[config.mk]
export PLATFORM = asap7
export DESIGN_NAME = m55_bank_sched
export DESIGN_NICKNAME = d
export VERILOG_FILES = /design/src/rtl/m55_bank_sched.sv
export SDC_FILE = /design/constraint.sdc
export NUM_CORES = 1
export LEC_CHECK = 0
export BUFFER_PORTS_ARGS = -buffer_cell BUFx2_ASAP7_75t_R
export CAP_MARGIN = 0
export CORE_UTILIZATION = 35
export CORNER = TC
export CTS_CLUSTER_DIAMETER = 20
export DETAILED_ROUTE_END_ITERATION = 8
export GPL_ROUTABILITY_DRIVEN = 1
export HOLD_SLACK_MARGIN = 10.0
export PLACE_DENSITY = 0.64
export SETUP_SLACK_MARGIN = 30.0
export SYNTH_ARGS = -nofsm -noshare
export SYNTH_HDL_FRONTEND = slang
export SYNTH_SLANG_ARGS = --single-unit
[constraint.sdc]
# times in ps, capacitances in fF
create_clock -name clk -period 430 [get_ports clk]
set_input_delay 86 -clock clk [delete_from_list [all_inputs] [get_ports clk]]
set_output_delay 86 -clock clk [all_outputs]
set_load 2 [all_outputs]
[src/rtl/m55_bank_sched.sv]
// Bank ownership scheduler for the four m55 state memories: hands banks to
// the loader, permuter and unloader in strict ring order.
module m55_bank_sched (
  input  logic       clk,
  input  logic       reset,
  input  logic       ld_req,
  input  logic       ld_done,
  output logic       ld_gnt,
  output logic       ld_own,
  output logic [1:0] ld_bank,
  input  logic       pm_req,
  input  logic       pm_done,
  output logic       pm_gnt,
  output logic       pm_own,
  output logic [1:0] pm_bank,
  input  logic       ul_req,
  input  logic       ul_done,
  output logic       ul_gnt,
  output logic       ul_own,
  output logic [1:0] ul_bank,
  output logic [2:0] occ,
  output logic       full,
  output logic       err
);

  localparam int NUM_BANKS  = 4;
  localparam int NUM_STAGES = 3;

  typedef enum logic [2:0] {
    B_FREE, B_LOADING, B_FULL, B_PERM, B_PERMD, B_UNLOAD
  } bank_st_e;

  // Stage index 0 = loader, 1 = permuter, 2 = unloader.
  function automatic bank_st_e src_st(input int s);
    case (s)
      0:       src_st = B_FREE;
      1:       src_st = B_FULL;
      default: src_st = B_PERMD;
    endcase
  endfunction

  function automatic bank_st_e busy_st(input int s);
    case (s)
      0:       busy_st = B_LOADING;
      1:       busy_st = B_PERM;
      default: busy_st = B_UNLOAD;
    endcase
  endfunction

  function automatic bank_st_e fin_st(input int s);
    case (s)
      0:       fin_st = B_FULL;
      1:       fin_st = B_PERMD;
      default: fin_st = B_FREE;
    endcase
  endfunction

  bank_st_e                        st   [NUM_BANKS];
  bank_st_e                        st_n [NUM_BANKS];
  logic [NUM_STAGES-1:0][1:0]      ptr, ptr_n;
  logic [NUM_STAGES-1:0]           own, own_n, gnt, gnt_n;
  logic [NUM_STAGES-1:0]           req, done;
  logic                            err_n;
  logic [2:0]                      occ_n;

  assign req  = {ul_req, pm_req, ld_req};
  assign done = {ul_done, pm_done, ld_done};

  // All decisions use pre-edge state, so a bank finished by one stage is only
  // visible to the next stage one edge later. Owning stages never share a bank.
  always_comb begin
    st_n  = st;
    ptr_n = ptr;
    own_n = own;
    gnt_n = '0;
    err_n = err;
    for (int s = 0; s < NUM_STAGES; s++) begin
      if (done[s]) begin
        if (own[s]) begin
          st_n[ptr[s]] = fin_st(s);
          ptr_n[s]     = ptr[s] + 2'd1;
          own_n[s]     = 1'b0;
        end else begin
          err_n = 1'b1;
        end
      end else if (req[s] && !own[s] && st[ptr[s]] == src_st(s)) begin
        st_n[ptr[s]] = busy_st(s);
        own_n[s]     = 1'b1;
        gnt_n[s]     = 1'b1;
      end
    end
    occ_n = '0;
    for (int b = 0; b < NUM_BANKS; b++)
      occ_n = occ_n + 3'(st_n[b] != B_FREE);
  end

  always_ff @(posedge clk) begin
    if (reset) begin
      for (int b = 0; b < NUM_BANKS; b++) st[b] <= B_FREE;
      ptr  <= '0;
      own  <= '0;
      gnt  <= '0;
      occ  <= '0;
      full <= 1'b0;
      err  <= 1'b0;
    end else begin
      st   <= st_n;
      ptr  <= ptr_n;
      own  <= own_n;
      gnt  <= gnt_n;
      occ  <= occ_n;
      full <= (occ_n == 3'd4);
      err  <= err_n;
    end
  end

  assign ld_gnt  = gnt[0];
  assign pm_gnt  = gnt[1];
  assign ul_gnt  = gnt[2];
  assign ld_own  = own[0];
  assign pm_own  = own[1];
  assign ul_own  = own[2];
  assign ld_bank = ptr[0];
  assign pm_bank = ptr[1];
  assign ul_bank = ptr[2];

endmodule

### Word-level counts from Yosys, hierarchy flattened

Index checks and enable logic that the tools add are counted.

| word-level totals | value |
|---|---|
| flip-flop bits (word level) | 29 |
| input port bits | 8 |
| output and inout port bits | 17 |
| word-level logic and storage cells | 107 |

| operators by class | value |
|---|---|
| add/subtract/negate cells | 6 |
| magnitude comparators | 6 |
| equal/unequal tests | 3 |
| muxes and demuxes | 33 |
| bitwise gates (word level) | 20 |
| reduce and logical (&&, ||, !) cells | 23 |

Operators by type and width:

| operator | count |
|---|---|
| 2-to-1 mux 12 bit | 9 |
| 2-to-1 mux 3 bit | 9 |
| AND 8 bit | 3 |
| inverter 8 bit | 3 |
| binary-select mux 3 bit (select 2 bit) | 3 |
| demux 3 bit (select 2 bit) | 3 |
| bitwise OR 8 bit | 2 |
| AND 12 bit | 1 |
| inverter 12 bit | 1 |
| bitwise OR 4 bit | 3 |
| nonzero test 3 bit | 4 |
| >= comparator 3 bit, second input constant | 3 |
| logical AND 1 bit | 9 |
| < comparator 3 x 1 -> 1 bit, second input constant | 3 |
| 2-to-1 mux 1 bit | 9 |
| inverter 2 -> 3 bit | 3 |
| AND 4 bit | 2 |
| inverter 4 bit | 2 |
| adder 2 x 1 -> 2 bit, second input constant | 3 |
| equality test 3 bit, second input constant | 2 |
| AND reduction 2 bit | 3 |
| OR reduction 2 bit | 3 |
| adder 2 x 1 -> 3 bit | 1 |
| adder 3 x 1 -> 3 bit | 1 |
| 4 further kinds | 6 |

### Logic depth before layout (Yosys ltp)

Gate-level depths: netlist of the first run.

| logic depth | value |
|---|---|
| depth in word-level cells | 20 |
| gate-level depth with buffers | 11 |
| mapped depth without buffers | 10 |

### Least setup slack after synthesis of the first run

No wires, ideal clock.

| timing | value |
|---|---|
| path type | input-to-reg |
| start | input pm_done |
| end | register occ[1] |
| setup time | 17.9 ps |
| data arrival time | 405.7 ps |
| slack | 6.3 ps |
| cell stages on the path | 10 |
| path buffers | 0 |
| cell sequence | INVx1 > OR4x1 > AND3x1 > AO32x1 > OA21x2 > OR4x1 > FAx1 > INVx1 > AND3x1 > OA21x2 |

| between the ends | value |
|---|---|
| word-level cells in the longest chain between the ends | 8 |
| elaborated cells between the ends (all ways) | 14 |
| those cells by class | add/sub (3); mux (4); bitwise (3); reduce/logical (4) |

Ends and longest elaborated chain:

| element | line | text |
|---|---|---|
| start: declaration | 12 | `input logic pm_done,` |
| 2-to-1 mux 12 bit * | 78 | `if (done[s]) begin` |
| bitwise OR 8 bit (no source line) (tied with other cells) | - |  |
| 2-to-1 mux 12 bit (on tied branches) | 86, 79 |  |
| 2-to-1 mux 12 bit * | 78 |  |
| nonzero test 3 bit | 94 | `occ_n = occ_n + 3'(st_n[b] != B_FREE);` |
| adder 1 x 1 -> 2 bit | 94 |  |
| adder 2 x 1 -> 3 bit | 94 |  |
| adder 3 x 1 -> 3 bit * | 94 |  |
| end signal: assignment | 111 | `occ <= occ_n;` |
| end: declaration | 21 | `output logic [2:0] occ,` |

Mark *: on every way between the ends. The rest lies on a longest branch, timed or not.
A chain may end at the register's enable or synchronous reset.

### Final worst setup path of the first run

| timing | value |
|---|---|
| start | register ptr, in the netlist ld_bank[1] |
| end | register occ[1] |

| between the ends | value |
|---|---|
| word-level cells in the longest chain between the ends | 19 |
| elaborated cells between the ends (all ways) | 40 |
| those cells by class | add/sub (3); order compare (2); mux (14); bitwise (14); reduce/logical (7) |

Ends and longest elaborated chain:

| element | line | text |
|---|---|---|
| start: declaration | 60 | `logic [NUM_STAGES-1:0][1:0] ptr, ptr_n;` |
| start signal: assignment | 108 | `ptr <= ptr_n;` |
| inverter 2 -> 3 bit (implied by the code) * | 80, 86, 87 |  |
| >= comparator 3 bit (implied by the code) or < comparator 3 x 1 -> 1 bit (tied branches) | 80, 87 |  |
| logical AND 1 bit (implied by the code) | 80, 87 |  |
| 2-to-1 mux 3 bit (implied by the code) | 80, 87 |  |
| demux 3 bit (select 2 bit) | 80, 87 |  |
| inverter 8 bit (no source line) | - |  |
| AND 8 bit (no source line) | - |  |
| 2-to-1 mux 12 bit (on tied branches) | 79, 86 |  |
| (+3 left out) | - |  |
| 2-to-1 mux 12 bit * | 78 |  |
| bitwise OR 8 bit (no source line) (tied with other cells) | - |  |
| 2-to-1 mux 12 bit (on tied branches) | 86, 79 |  |
| 2-to-1 mux 12 bit * | 78 |  |
| nonzero test 3 bit | 94 |  |
| adder 1 x 1 -> 2 bit | 94 |  |
| adder 2 x 1 -> 3 bit | 94 |  |
| adder 3 x 1 -> 3 bit * | 94 |  |

Mark *: on every way between the ends. The rest lies on a longest branch, timed or not. The select of a mux whose other input is x is not followed.

==> results of run 1 <==
## per-layer routing
metal | up-vias | global-route usage [%]
M1 | 843 | -
M2 | 1093 | 15.18
M3 | 98 | 12.59
M4 | 22 | 1.241
M5 | 0 | 1.710
M6 | 0 | 0
M7 | - | 0
## worst max-delay path by stage
stage	startpoint	endpoint	slack, ps	cells past startpoint
after global routing	ld_bank[1]	occ[1]	22	11
after detailed placement	pm_done	occ[1]	-9	11
after floorplan	pm_done	occ[1]	21	10
after CTS	pm_bank[1]	occ[1]	31	12
final	ld_bank[1]	occ[1]	35	11
after global placement	pm_done	occ[1]	-2	11
## Yosys cell counts, drive strengths merged
cell,n
AND2,12
AND3,22
AND4,11
AND5,2
AO21,10
AO22,3
AO221,1
AO32,3
AOI21,5
AOI211,1
BUF,9
DFFHQN,28
FA,1
INV,35
NAND2,14
NAND3,1
NOR2,12
NOR3,2
OA21,17
OA211,4
OA22,1
OAI21,2
OAI22,1
OR2,4
OR3,5
OR4,9
XNOR2,2
## per-stage QoR
step	hold WS, ps	setup slack [ps]
after floorplan	64.42	20.51
after global placement	72.54	-2.372
after CTS	56.02	30.99
after global routing	54.79	21.60
final	57.05	34.51
after detailed placement	72.59	-8.688
## registers in the layout, indices dropped and copies added (netlist names)
name	cells
err	1
gnt	3
ld_bank	2
occ	3
own	3
pm_bank	2
st	12
ul_bank	2
## area by class of cell
class                      count  area [um^2]  share of cell area (%)
multi-input combinational    145        14.61                   46.67
sequential                    28        8.194                   26.18
tap                           62        1.808                   5.775
clock buffer                   4       0.3353                   1.071
inverter                      35        1.866                   5.962
timing repair buffer          54        4.491                   14.35
## layout by cell type, fill, tap and decap left out, drive strengths merged, types with 3 or more instances in the layout
master   n
BUF     58
INV     35
DFFHQN  28
AND3    22
OA21    17
NAND2   14
AND2    12
NOR2    12
AND4    11
AO21    10
OR4      9
OR3      5
AOI21    5
OR2      4
OA211    4
AO32     3
AO22     3
## logic make-up (layout without fill, tap and decap cells)
kind of cell | Yosys count | after routing
simple gates | 94 | 94
compound gates | 48 | 48
buf+inv | 44 | 93
flops | 28 | 28
xor+xnor | 2 | 2
fa+ha+maj | 1 | 1
## critical path, stage by stage, from the launching register on
cell	delay [ps]
DFFHQNx2	84
OR2x2	30
OA22x2	25
AND4x2	21
AO32x1	31
OA21x2	25
OR4x1	37
FAx1	51
INVx1	22
BUFx3	24
AOI21x1	11
OA21x2	23
## power by group through the flow
stage	clock network, mW	registers, mW	logic (mW)
floorplan	0	0.0837	0.0180
global placement	0	0.0839	0.0255
detailed placement	0	0.0839	0.0256
CTS	0.0361	0.0801	0.0276
global route	0.0383	0.0803	0.0288
finish	0.0354	0.0801	0.0274
## timing repair
item / CTS / global route
setup buffers: 4 / 2
pin swaps: 2 / 2
resized for setup: 3 / 2
setup endpoints to repair: 3 / 3
==> impl_metrics.env, run 1 <==
export IMPL_min_to="st[0]"
export IMPL_cp_arrival_ps=438
export IMPL_power_frac_comb_pct=19.2
export IMPL_min_path_type="in2reg"
export IMPL_p_sw_share_pct=26.69
export IMPL_seqPwrFrac_pct=56.0
export IMPL_grt_max_degree=20
export IMPL_place_area_um2=30.28
export IMPL_synthAdderAreaFrac_pct=0.7995
export IMPL_ff2ff_path_depth=11
export IMPL_synth_top_area_cell="DFFHQNx1"
export IMPL_seq_area_frac_synth_pct=31.98
export IMPL_finalNonFillerCells=328
export IMPL_ios=25
export IMPL_rsz0062_at_grt="true"
export IMPL_cts_buffers=3
export IMPL_vdd_ir_drop_max_mv=1.050
export IMPL_ys_ff_latch=28
export IMPL_fin_setup_tns_ps=0
export IMPL_drt_vias_per_instance=6.268
export IMPL_synthSimpleGateAreaFrac_pct=34.49
export IMPL_antenna_left=0
export IMPL_crit_path_max_fanout=6
export IMPL_finalSetupViolCount=0
export IMPL_yosysTopAreaCellShare_pct=31.98
export IMPL_num_rows=31
export IMPL_nets=276
export IMPL_p_switching_mw=0.03817
export IMPL_yosys_warnings=1
export IMPL_synthXorXnorAreaFrac_pct=1.314
export IMPL_syn_num_nets=226
export IMPL_ys_types=37
export IMPL_initial_utilization_pct=35.98
export IMPL_clk_latency_ps=53
export IMPL_critPathRequiredTime_ps=473
export IMPL_tightest_slew_ps=139.9
export IMPL_placed_cells=318
export IMPL_dp_hpwl_um=439.2
export IMPL_grt_pass1_wl_um=905
export IMPL_m2_length_um=222
export IMPL_r2r_end="occ[1]"
export IMPL_core_area_um2=70.96
export IMPL_clkPwrFrac_pct=24.8
export IMPL_syn_mean_instance_area_um2=0.1176
export IMPL_fin_skew_ps=4.930
export IMPL_synth_comb_area_leader="simple AND/OR/NAND/NOR gates"
export IMPL_antennaDiodeCount=0
export IMPL_r2r_start="ld_bank[1]"
export IMPL_hold_start="reset"
export IMPL_post_route_period_util_pct=91.98
export IMPL_clock_path_buffers=2
export IMPL_io_buffer_count=24
export IMPL_power_density_nw_per_um2=4567
export IMPL_layout_drive_gt1_share_pct=40.60
export IMPL_syn_to_final_growth_pct=22.61
export IMPL_min_path_cells=2
export IMPL_finalHoldViolCount=0
export IMPL_dr_total_vias=2056
export IMPL_fin_area_um2=31.30
export IMPL_fmax_mhz=2528
export IMPL_period_needed_ps=395.5
export IMPL_relSlewSlack_pct=56.29
export IMPL_synth_compound_area_share_pct=20.62
export IMPL_cts_hold_buffers=0
export IMPL_p_leak_nw=34.21
export IMPL_end_kind="flip-flop"
export IMPL_wl_m3_um=276
export IMPL_p_total_mw=0.1430
export IMPL_h_tree_depth=1
export IMPL_path_clk_slew_ps=49
export IMPL_track_usage_pct=6.353
export IMPL_cts_sinks=28
export IMPL_dr_pass1_iters=4
export IMPL_die_area_um2=111.1
export IMPL_fillerInstances=386
export IMPL_r2r_slack_ps=35
export IMPL_drv_slew=0
export IMPL_routedWlPerCell_um=1.704
export IMPL_startpoint_type="flip-flop"
export IMPL_routed_wl_um=559
export IMPL_netlist_area_um2=25.53
export IMPL_wl_m4_um=44
export IMPL_critPathKind="reg2reg"
export IMPL_status="complete, no violations"
export IMPL_synthCells=217
export IMPL_fp_dieH_um=10.54
export IMPL_place_gp_congestion=0.5639
export IMPL_grt_pass1_vias=1958
export IMPL_drc=0
export IMPL_grt_overflow=0
export IMPL_top_layer_used="M5"
export IMPL_root_buffer="BUFx2"
export IMPL_die_w_um=10.54
export IMPL_p_int_mw=0.1048
export IMPL_yosys_top_cells_area="DFFHQNx1 (32%), AND3x1 (7.5%), OA21x2 (6.8%), INVx1 (5.0%), NAND2x1 (4.8%)"
export IMPL_tritoncts="built"
export IMPL_drv_cap=0
export IMPL_drt_iter0_markers=61
export IMPL_final_util_pct=44.11
Note: power is estimated with default switching activity, not from simulation.
==> run 2: changes to the inputs <==
- CORE_UTILIZATION: 35 -> 45
- PLACE_DENSITY: 0.64 -> 0.69
- RECOVER_POWER: default -> 25
==> impl_metrics.env, run 2 (synthesized netlist as in run 1, its figures left out) <==
export IMPL_status="complete, no violations"
export IMPL_routedWlPerCell_um=1.655
export IMPL_slowest_delay_ps=58
export IMPL_cp_common_cell="OA21x2"
export IMPL_final_common_cell="BUFx3"
export IMPL_hold_start="reset"
export IMPL_cp_cell_sequence="BUFx2 > AND2x2 > AO32x1 > OA21x2 > AND5x1 > NOR3x1 > AOI21x1 > FAx1 > INVx1 > AND3x1 > OA21x2"
export IMPL_dr_pass1_iters=4
export IMPL_drv_cap=0
export IMPL_drt_vias_per_instance=6.397
export IMPL_r2r_end="occ[1]"
export IMPL_startpoint_type="flip-flop"
export IMPL_h_tree_depth=1
export IMPL_ff2ff_path_depth=11
export IMPL_post_route_period_util_pct=94.48
export IMPL_rsz0062_at_grt="true"
export IMPL_clk_latency_ps=55
export IMPL_power_density_nw_per_um2=4584
export IMPL_finalNonFillerCells=325
export IMPL_tritoncts="built"
export IMPL_critPathKind="reg2reg"
export IMPL_vdd_ir_drop_max_mv=1.465
export IMPL_antenna_left=0
export IMPL_layout_drive_gt1_share_pct=41.70
export IMPL_end_kind="flip-flop"
export IMPL_root_buffer="BUFx2"
export IMPL_grt_max_degree=20
export IMPL_dp_hpwl_um=420.5
export IMPL_critPathSlowestCell="DFFHQNx1"
export IMPL_initial_utilization_pct=46.66
export IMPL_die_area_um2=90.86
export IMPL_track_usage_pct=7.749
export IMPL_fp_dieH_um=9.532
export IMPL_num_rows=27
export IMPL_drv_slew=0
export IMPL_path_clk_slew_ps=50
export IMPL_mostFrequentLayoutCells="BUFx3 (32), BUFx2 (30), INVx1 (28)"
export IMPL_min_to="st[0]"
export IMPL_r2r_slack_ps=24
export IMPL_ios=25
export IMPL_place_ws_ps=-12.54
export IMPL_cts_sinks=28
export IMPL_relSlewSlack_pct=53.83
export IMPL_grt_pass1_wl_um=889
export IMPL_largest_register="st"
export IMPL_drt_iter0_markers=54
export IMPL_critPathRequiredTime_ps=478
export IMPL_fillerInstances=324
export IMPL_die_w_um=9.532
export IMPL_finalHoldViolCount=0
export IMPL_grt_pass1_vias=2010
export IMPL_grt_overflow=0
export IMPL_syn_to_final_growth_pct=22.73
export IMPL_min_path_type="in2reg"
export IMPL_dr_total_vias=2079
export IMPL_fmax_mhz=2462
export IMPL_drc=0
export IMPL_clock_path_buffers=2
export IMPL_worstSetupStartpoint="pm_bank[1]"
export IMPL_finalSetupViolCount=0
export IMPL_hold_worst_slack_ps=56.46
export IMPL_core_area_um2=54.72
export IMPL_largest_register_ffs=12
export IMPL_fin_skew_ps=6.940
export IMPL_cp_arrival_ps=454
export IMPL_p_leak_nw=34.42
export IMPL_layout_setup_ws_ps=23.75
export IMPL_routed_wl_um=538
export IMPL_tightest_slew_ps=147.7
export IMPL_min_path_cells=2
export IMPL_nets=281
export IMPL_placed_cells=313
export IMPL_cts_buffers=3
export IMPL_r2r_start="pm_bank[1]"
export IMPL_place_gp_congestion=0.5027
export IMPL_io_buffer_count=24
export IMPL_crit_path_max_fanout=9
export IMPL_antennaDiodeCount=0
export IMPL_period_needed_ps=406.3
==> run 2: timing repair <==
| action | 4_1_cts | 5_1_grt |
|---|---|---|
| resized for setup | 2 | 1 |
| setup endpoints to repair | 3 | 2 |
| hold buffers | 0 | 0 |
| pin swaps | 6 | 2 |
| setup buffers | 7 | 1 |
==> run 2: how the worst max path moves through the flow <==
stage	end	slack, ps
2_1_floorplan	occ[1]	21
3_3_place_gp	occ[1]	-2
3_5_place_dp	occ[1]	-13
4_1_cts	occ[1]	30
5_1_grt	occ[1]	11
6_report	occ[1]	24
==> run 2: layout make-up <==
| class | instances | area [um^2] | area share (%) |
|---|---|---|---|
| well taps | 54 | 1.575 | 5.026 |
| clock buffers | 4 | 0.3353 | 1.070 |
| inverters | 35 | 1.852 | 5.910 |
| multi-input cells | 145 | 14.62 | 46.67 |
| flip-flops and latches | 28 | 8.179 | 26.11 |
| repair buffers | 59 | 4.768 | 15.22 |
==> run 2: per-layer routing <==
layer / wire, um / GRT usage [%] / share of wire, %
M2: 214 / 17.64 / 40
M3: 265 / 15.67 / 49
M4: 39 / 1.654 / 7.2
M5: 18 / 2.543 / 3.3
M6: 0 / 0 / 0
M7: 0 / 0 / 0
==> run 2: critical path, delay by kind of cell, from the launching register on <==
family / cells / cell delay (ps)
AO/OA/AOI/OAI: 4 / 93
adder cells (fa/ha/maj): 1 / 58
buffers and inverters: 2 / 63
AND/OR/NAND/NOR: 4 / 125
flip-flops: 1 / 58
==> run 2: through the flow <==
step                      area, um^2  setup TNS (ps)  power, mW  util (%)
after global routing           31.33               0     0.1476     57.26
after detailed placement       30.37          -12.54     0.1101     55.50
after floorplan                25.63               0     0.1018         -
final                          31.33               0     0.1436     57.26
after CTS                      31.41               0     0.1445     57.39
after global placement         30.37          -2.323     0.1099     55.50
==> run 2: where the power goes <==
group	total [mW]	leakage (nW)	switching (mW)	internal, mW
combinational	0.0278	27.9	0.0130	0.0147
clock	0.0355	0.341	0.0240	0.0115
sequential	0.0804	6.21	0.00135	0.0790
total	0.144	34.4	0.0384	0.105
==> run 3: changes to the inputs <==
- PLACE_DENSITY: 0.69 -> 0.66
- clock period: 430 -> 450 ps (I/O delays scaled with it)
==> impl_metrics.env, run 3 (synthesized netlist as in run 1, its figures left out) <==
export IMPL_tritoncts="built"
export IMPL_finalHoldViolCount=0
export IMPL_dp_hpwl_um=437.6
export IMPL_num_rows=27
export IMPL_critPathKind="reg2reg"
export IMPL_ios=25
export IMPL_die_w_um=9.532
export IMPL_fillerInstances=310
export IMPL_finalSetupViolCount=0
export IMPL_critPathTopFamily="simple AND/OR/NAND/NOR gates"
export IMPL_largest_register_ffs=12
export IMPL_top_layer_used="M5"
export IMPL_fin_setup_tns_ps=0
export IMPL_dr_pass1_iters=2
export IMPL_clk_latency_ps=54
export IMPL_status="complete, no violations"
export IMPL_final_util_pct=54.73
export IMPL_root_buffer="BUFx2"
export IMPL_grt_max_degree=20
export IMPL_end_kind="flip-flop"
export IMPL_drv_slew=0
export IMPL_grt_pass1_wl_um=904
export IMPL_drt_vias_per_instance=6.590
export IMPL_fp_dieH_um=9.532
export IMPL_critPathSlowestCell="DFFHQNx2"
export IMPL_io_buffer_count=24
export IMPL_tightest_slew_ps=142.8
export IMPL_post_route_period_util_pct=93.16
export IMPL_antennaDiodeCount=0
export IMPL_wl_m3_um=278
export IMPL_layout_drive_gt1_share_pct=38.28
export IMPL_critPathRequiredTime_ps=491
export IMPL_dr_total_vias=2043
export IMPL_grt_overflow=0
export IMPL_path_clk_slew_ps=49
export IMPL_place_gp_congestion=0.5291
export IMPL_relSlewSlack_pct=55.37
export IMPL_grt_pass1_vias=1930
export IMPL_fin_skew_ps=7.039
export IMPL_hold_start="reset"
export IMPL_power_density_nw_per_um2=4343
export IMPL_drt_iter0_markers=20
export IMPL_largest_register="st"
export IMPL_nets=267
export IMPL_period_needed_ps=419.2
export IMPL_core_area_um2=54.72
export IMPL_final_common_cell="BUFx2"
export IMPL_track_usage_pct=7.949
export IMPL_crit_path_max_fanout=6
export IMPL_cp_common_cell="OA21x2"
export IMPL_m2_length_um=210
export IMPL_startpoint_type="flip-flop"
export IMPL_rsz0062_at_grt="false"
export IMPL_p_leak_nw=31.85
export IMPL_cp_num_buf_inv=3
export IMPL_r2r_start="ld_bank[0]"
export IMPL_wl_m4_um=61
export IMPL_fmax_mhz=2385
export IMPL_antenna_left=0
export IMPL_mostFrequentLayoutCells="BUFx2 (31), INVx1 (28), DFFHQNx1 (25)"
export IMPL_worstSetupStartpoint="ld_bank[0]"
export IMPL_routed_wl_um=562
export IMPL_slowest_delay_ps=68
export IMPL_min_path_type="in2reg"
export IMPL_clock_path_buffers=2
export IMPL_h_tree_depth=1
export IMPL_cp_cell_sequence="BUFx2 > INVx3 > OR3x1 > AND4x1 > AO32x1 > OA21x2 > OR4x1 > FAx1 > INVx1 > AND3x1 > OA21x2"
export IMPL_cp_arrival_ps=460
export IMPL_cts_buffers=3
export IMPL_routedWlPerCell_um=1.813
export IMPL_drc=0
export IMPL_vdd_ir_drop_max_mv=1.075
export IMPL_syn_to_final_growth_pct=17.30
export IMPL_drv_cap=0
export IMPL_cts_sinks=28
export IMPL_initial_utilization_pct=46.66
export IMPL_die_area_um2=90.86
[run 3: cell types whose count changed in the layout (fill, tap and decap cells not counted)]
cell	before	now
AND4x1	9	11
AND4x2	2	0
BUFx2	30	31
BUFx3	32	16
BUFx4f	1	0
BUFx6f	0	1
DFFHQNx1	27	25
DFFHQNx2	1	3
INVx2	2	3
INVx8	1	0
[run 3: layout make-up]
type	count	area, um^2	area share, %
multi-input combinational	145	14.59	48.73
clock buffer	3	0.2187	0.7303
inverter	35	1.764	5.891
tap	54	1.575	5.258
timing repair buffer	45	3.587	11.98
sequential	28	8.209	27.41
[run 3: final timing paths]
check	endpoint	slack [ps]	cells after the start
setup / recovery	occ[1]	31	11
hold reg to reg	st[7]	73	1
setup reg to reg	occ[1]	31	11
hold / removal	st[2]	65	2
[run 3: metal layers]
metal	up-vias	track usage, %
M1	824	-
M2	1091	17.46
M3	118	16.69
M4	10	2.756
M5	0	1.392
M6	0	0
M7	-	0
[run 3: metrics by stage]
stage          hold WS, ps  instances  power [mW]  setup slack, ps  area [um^2]
6_report             65.25        310      0.1301            30.79        29.95
5_1_grt              64.98        310      0.1334            15.98        29.95
4_1_cts              63.45        307      0.1296            30.41        29.76
3_5_place_dp         72.12        300      0.1034            10.34        29.09
3_3_place_gp         72.98        300      0.1033            14.20        29.09
2_1_floorplan        64.42        217     0.09713            32.08        25.54
[run 3: timing repair]
action                                  CTS  global route
pin swaps                                 3             1
setup buffers                             4             3
hold buffers                              0             0
endpoints found under the setup margin    3             3
gates resized for setup                   3             0
[run 3: report_power, final]
part	internal [mW]	switching, mW	leakage (nW)
clock	0.00704	0.0216	0.205
sequential	0.0755	0.00116	6.32
combinational	0.0127	0.0121	25.3
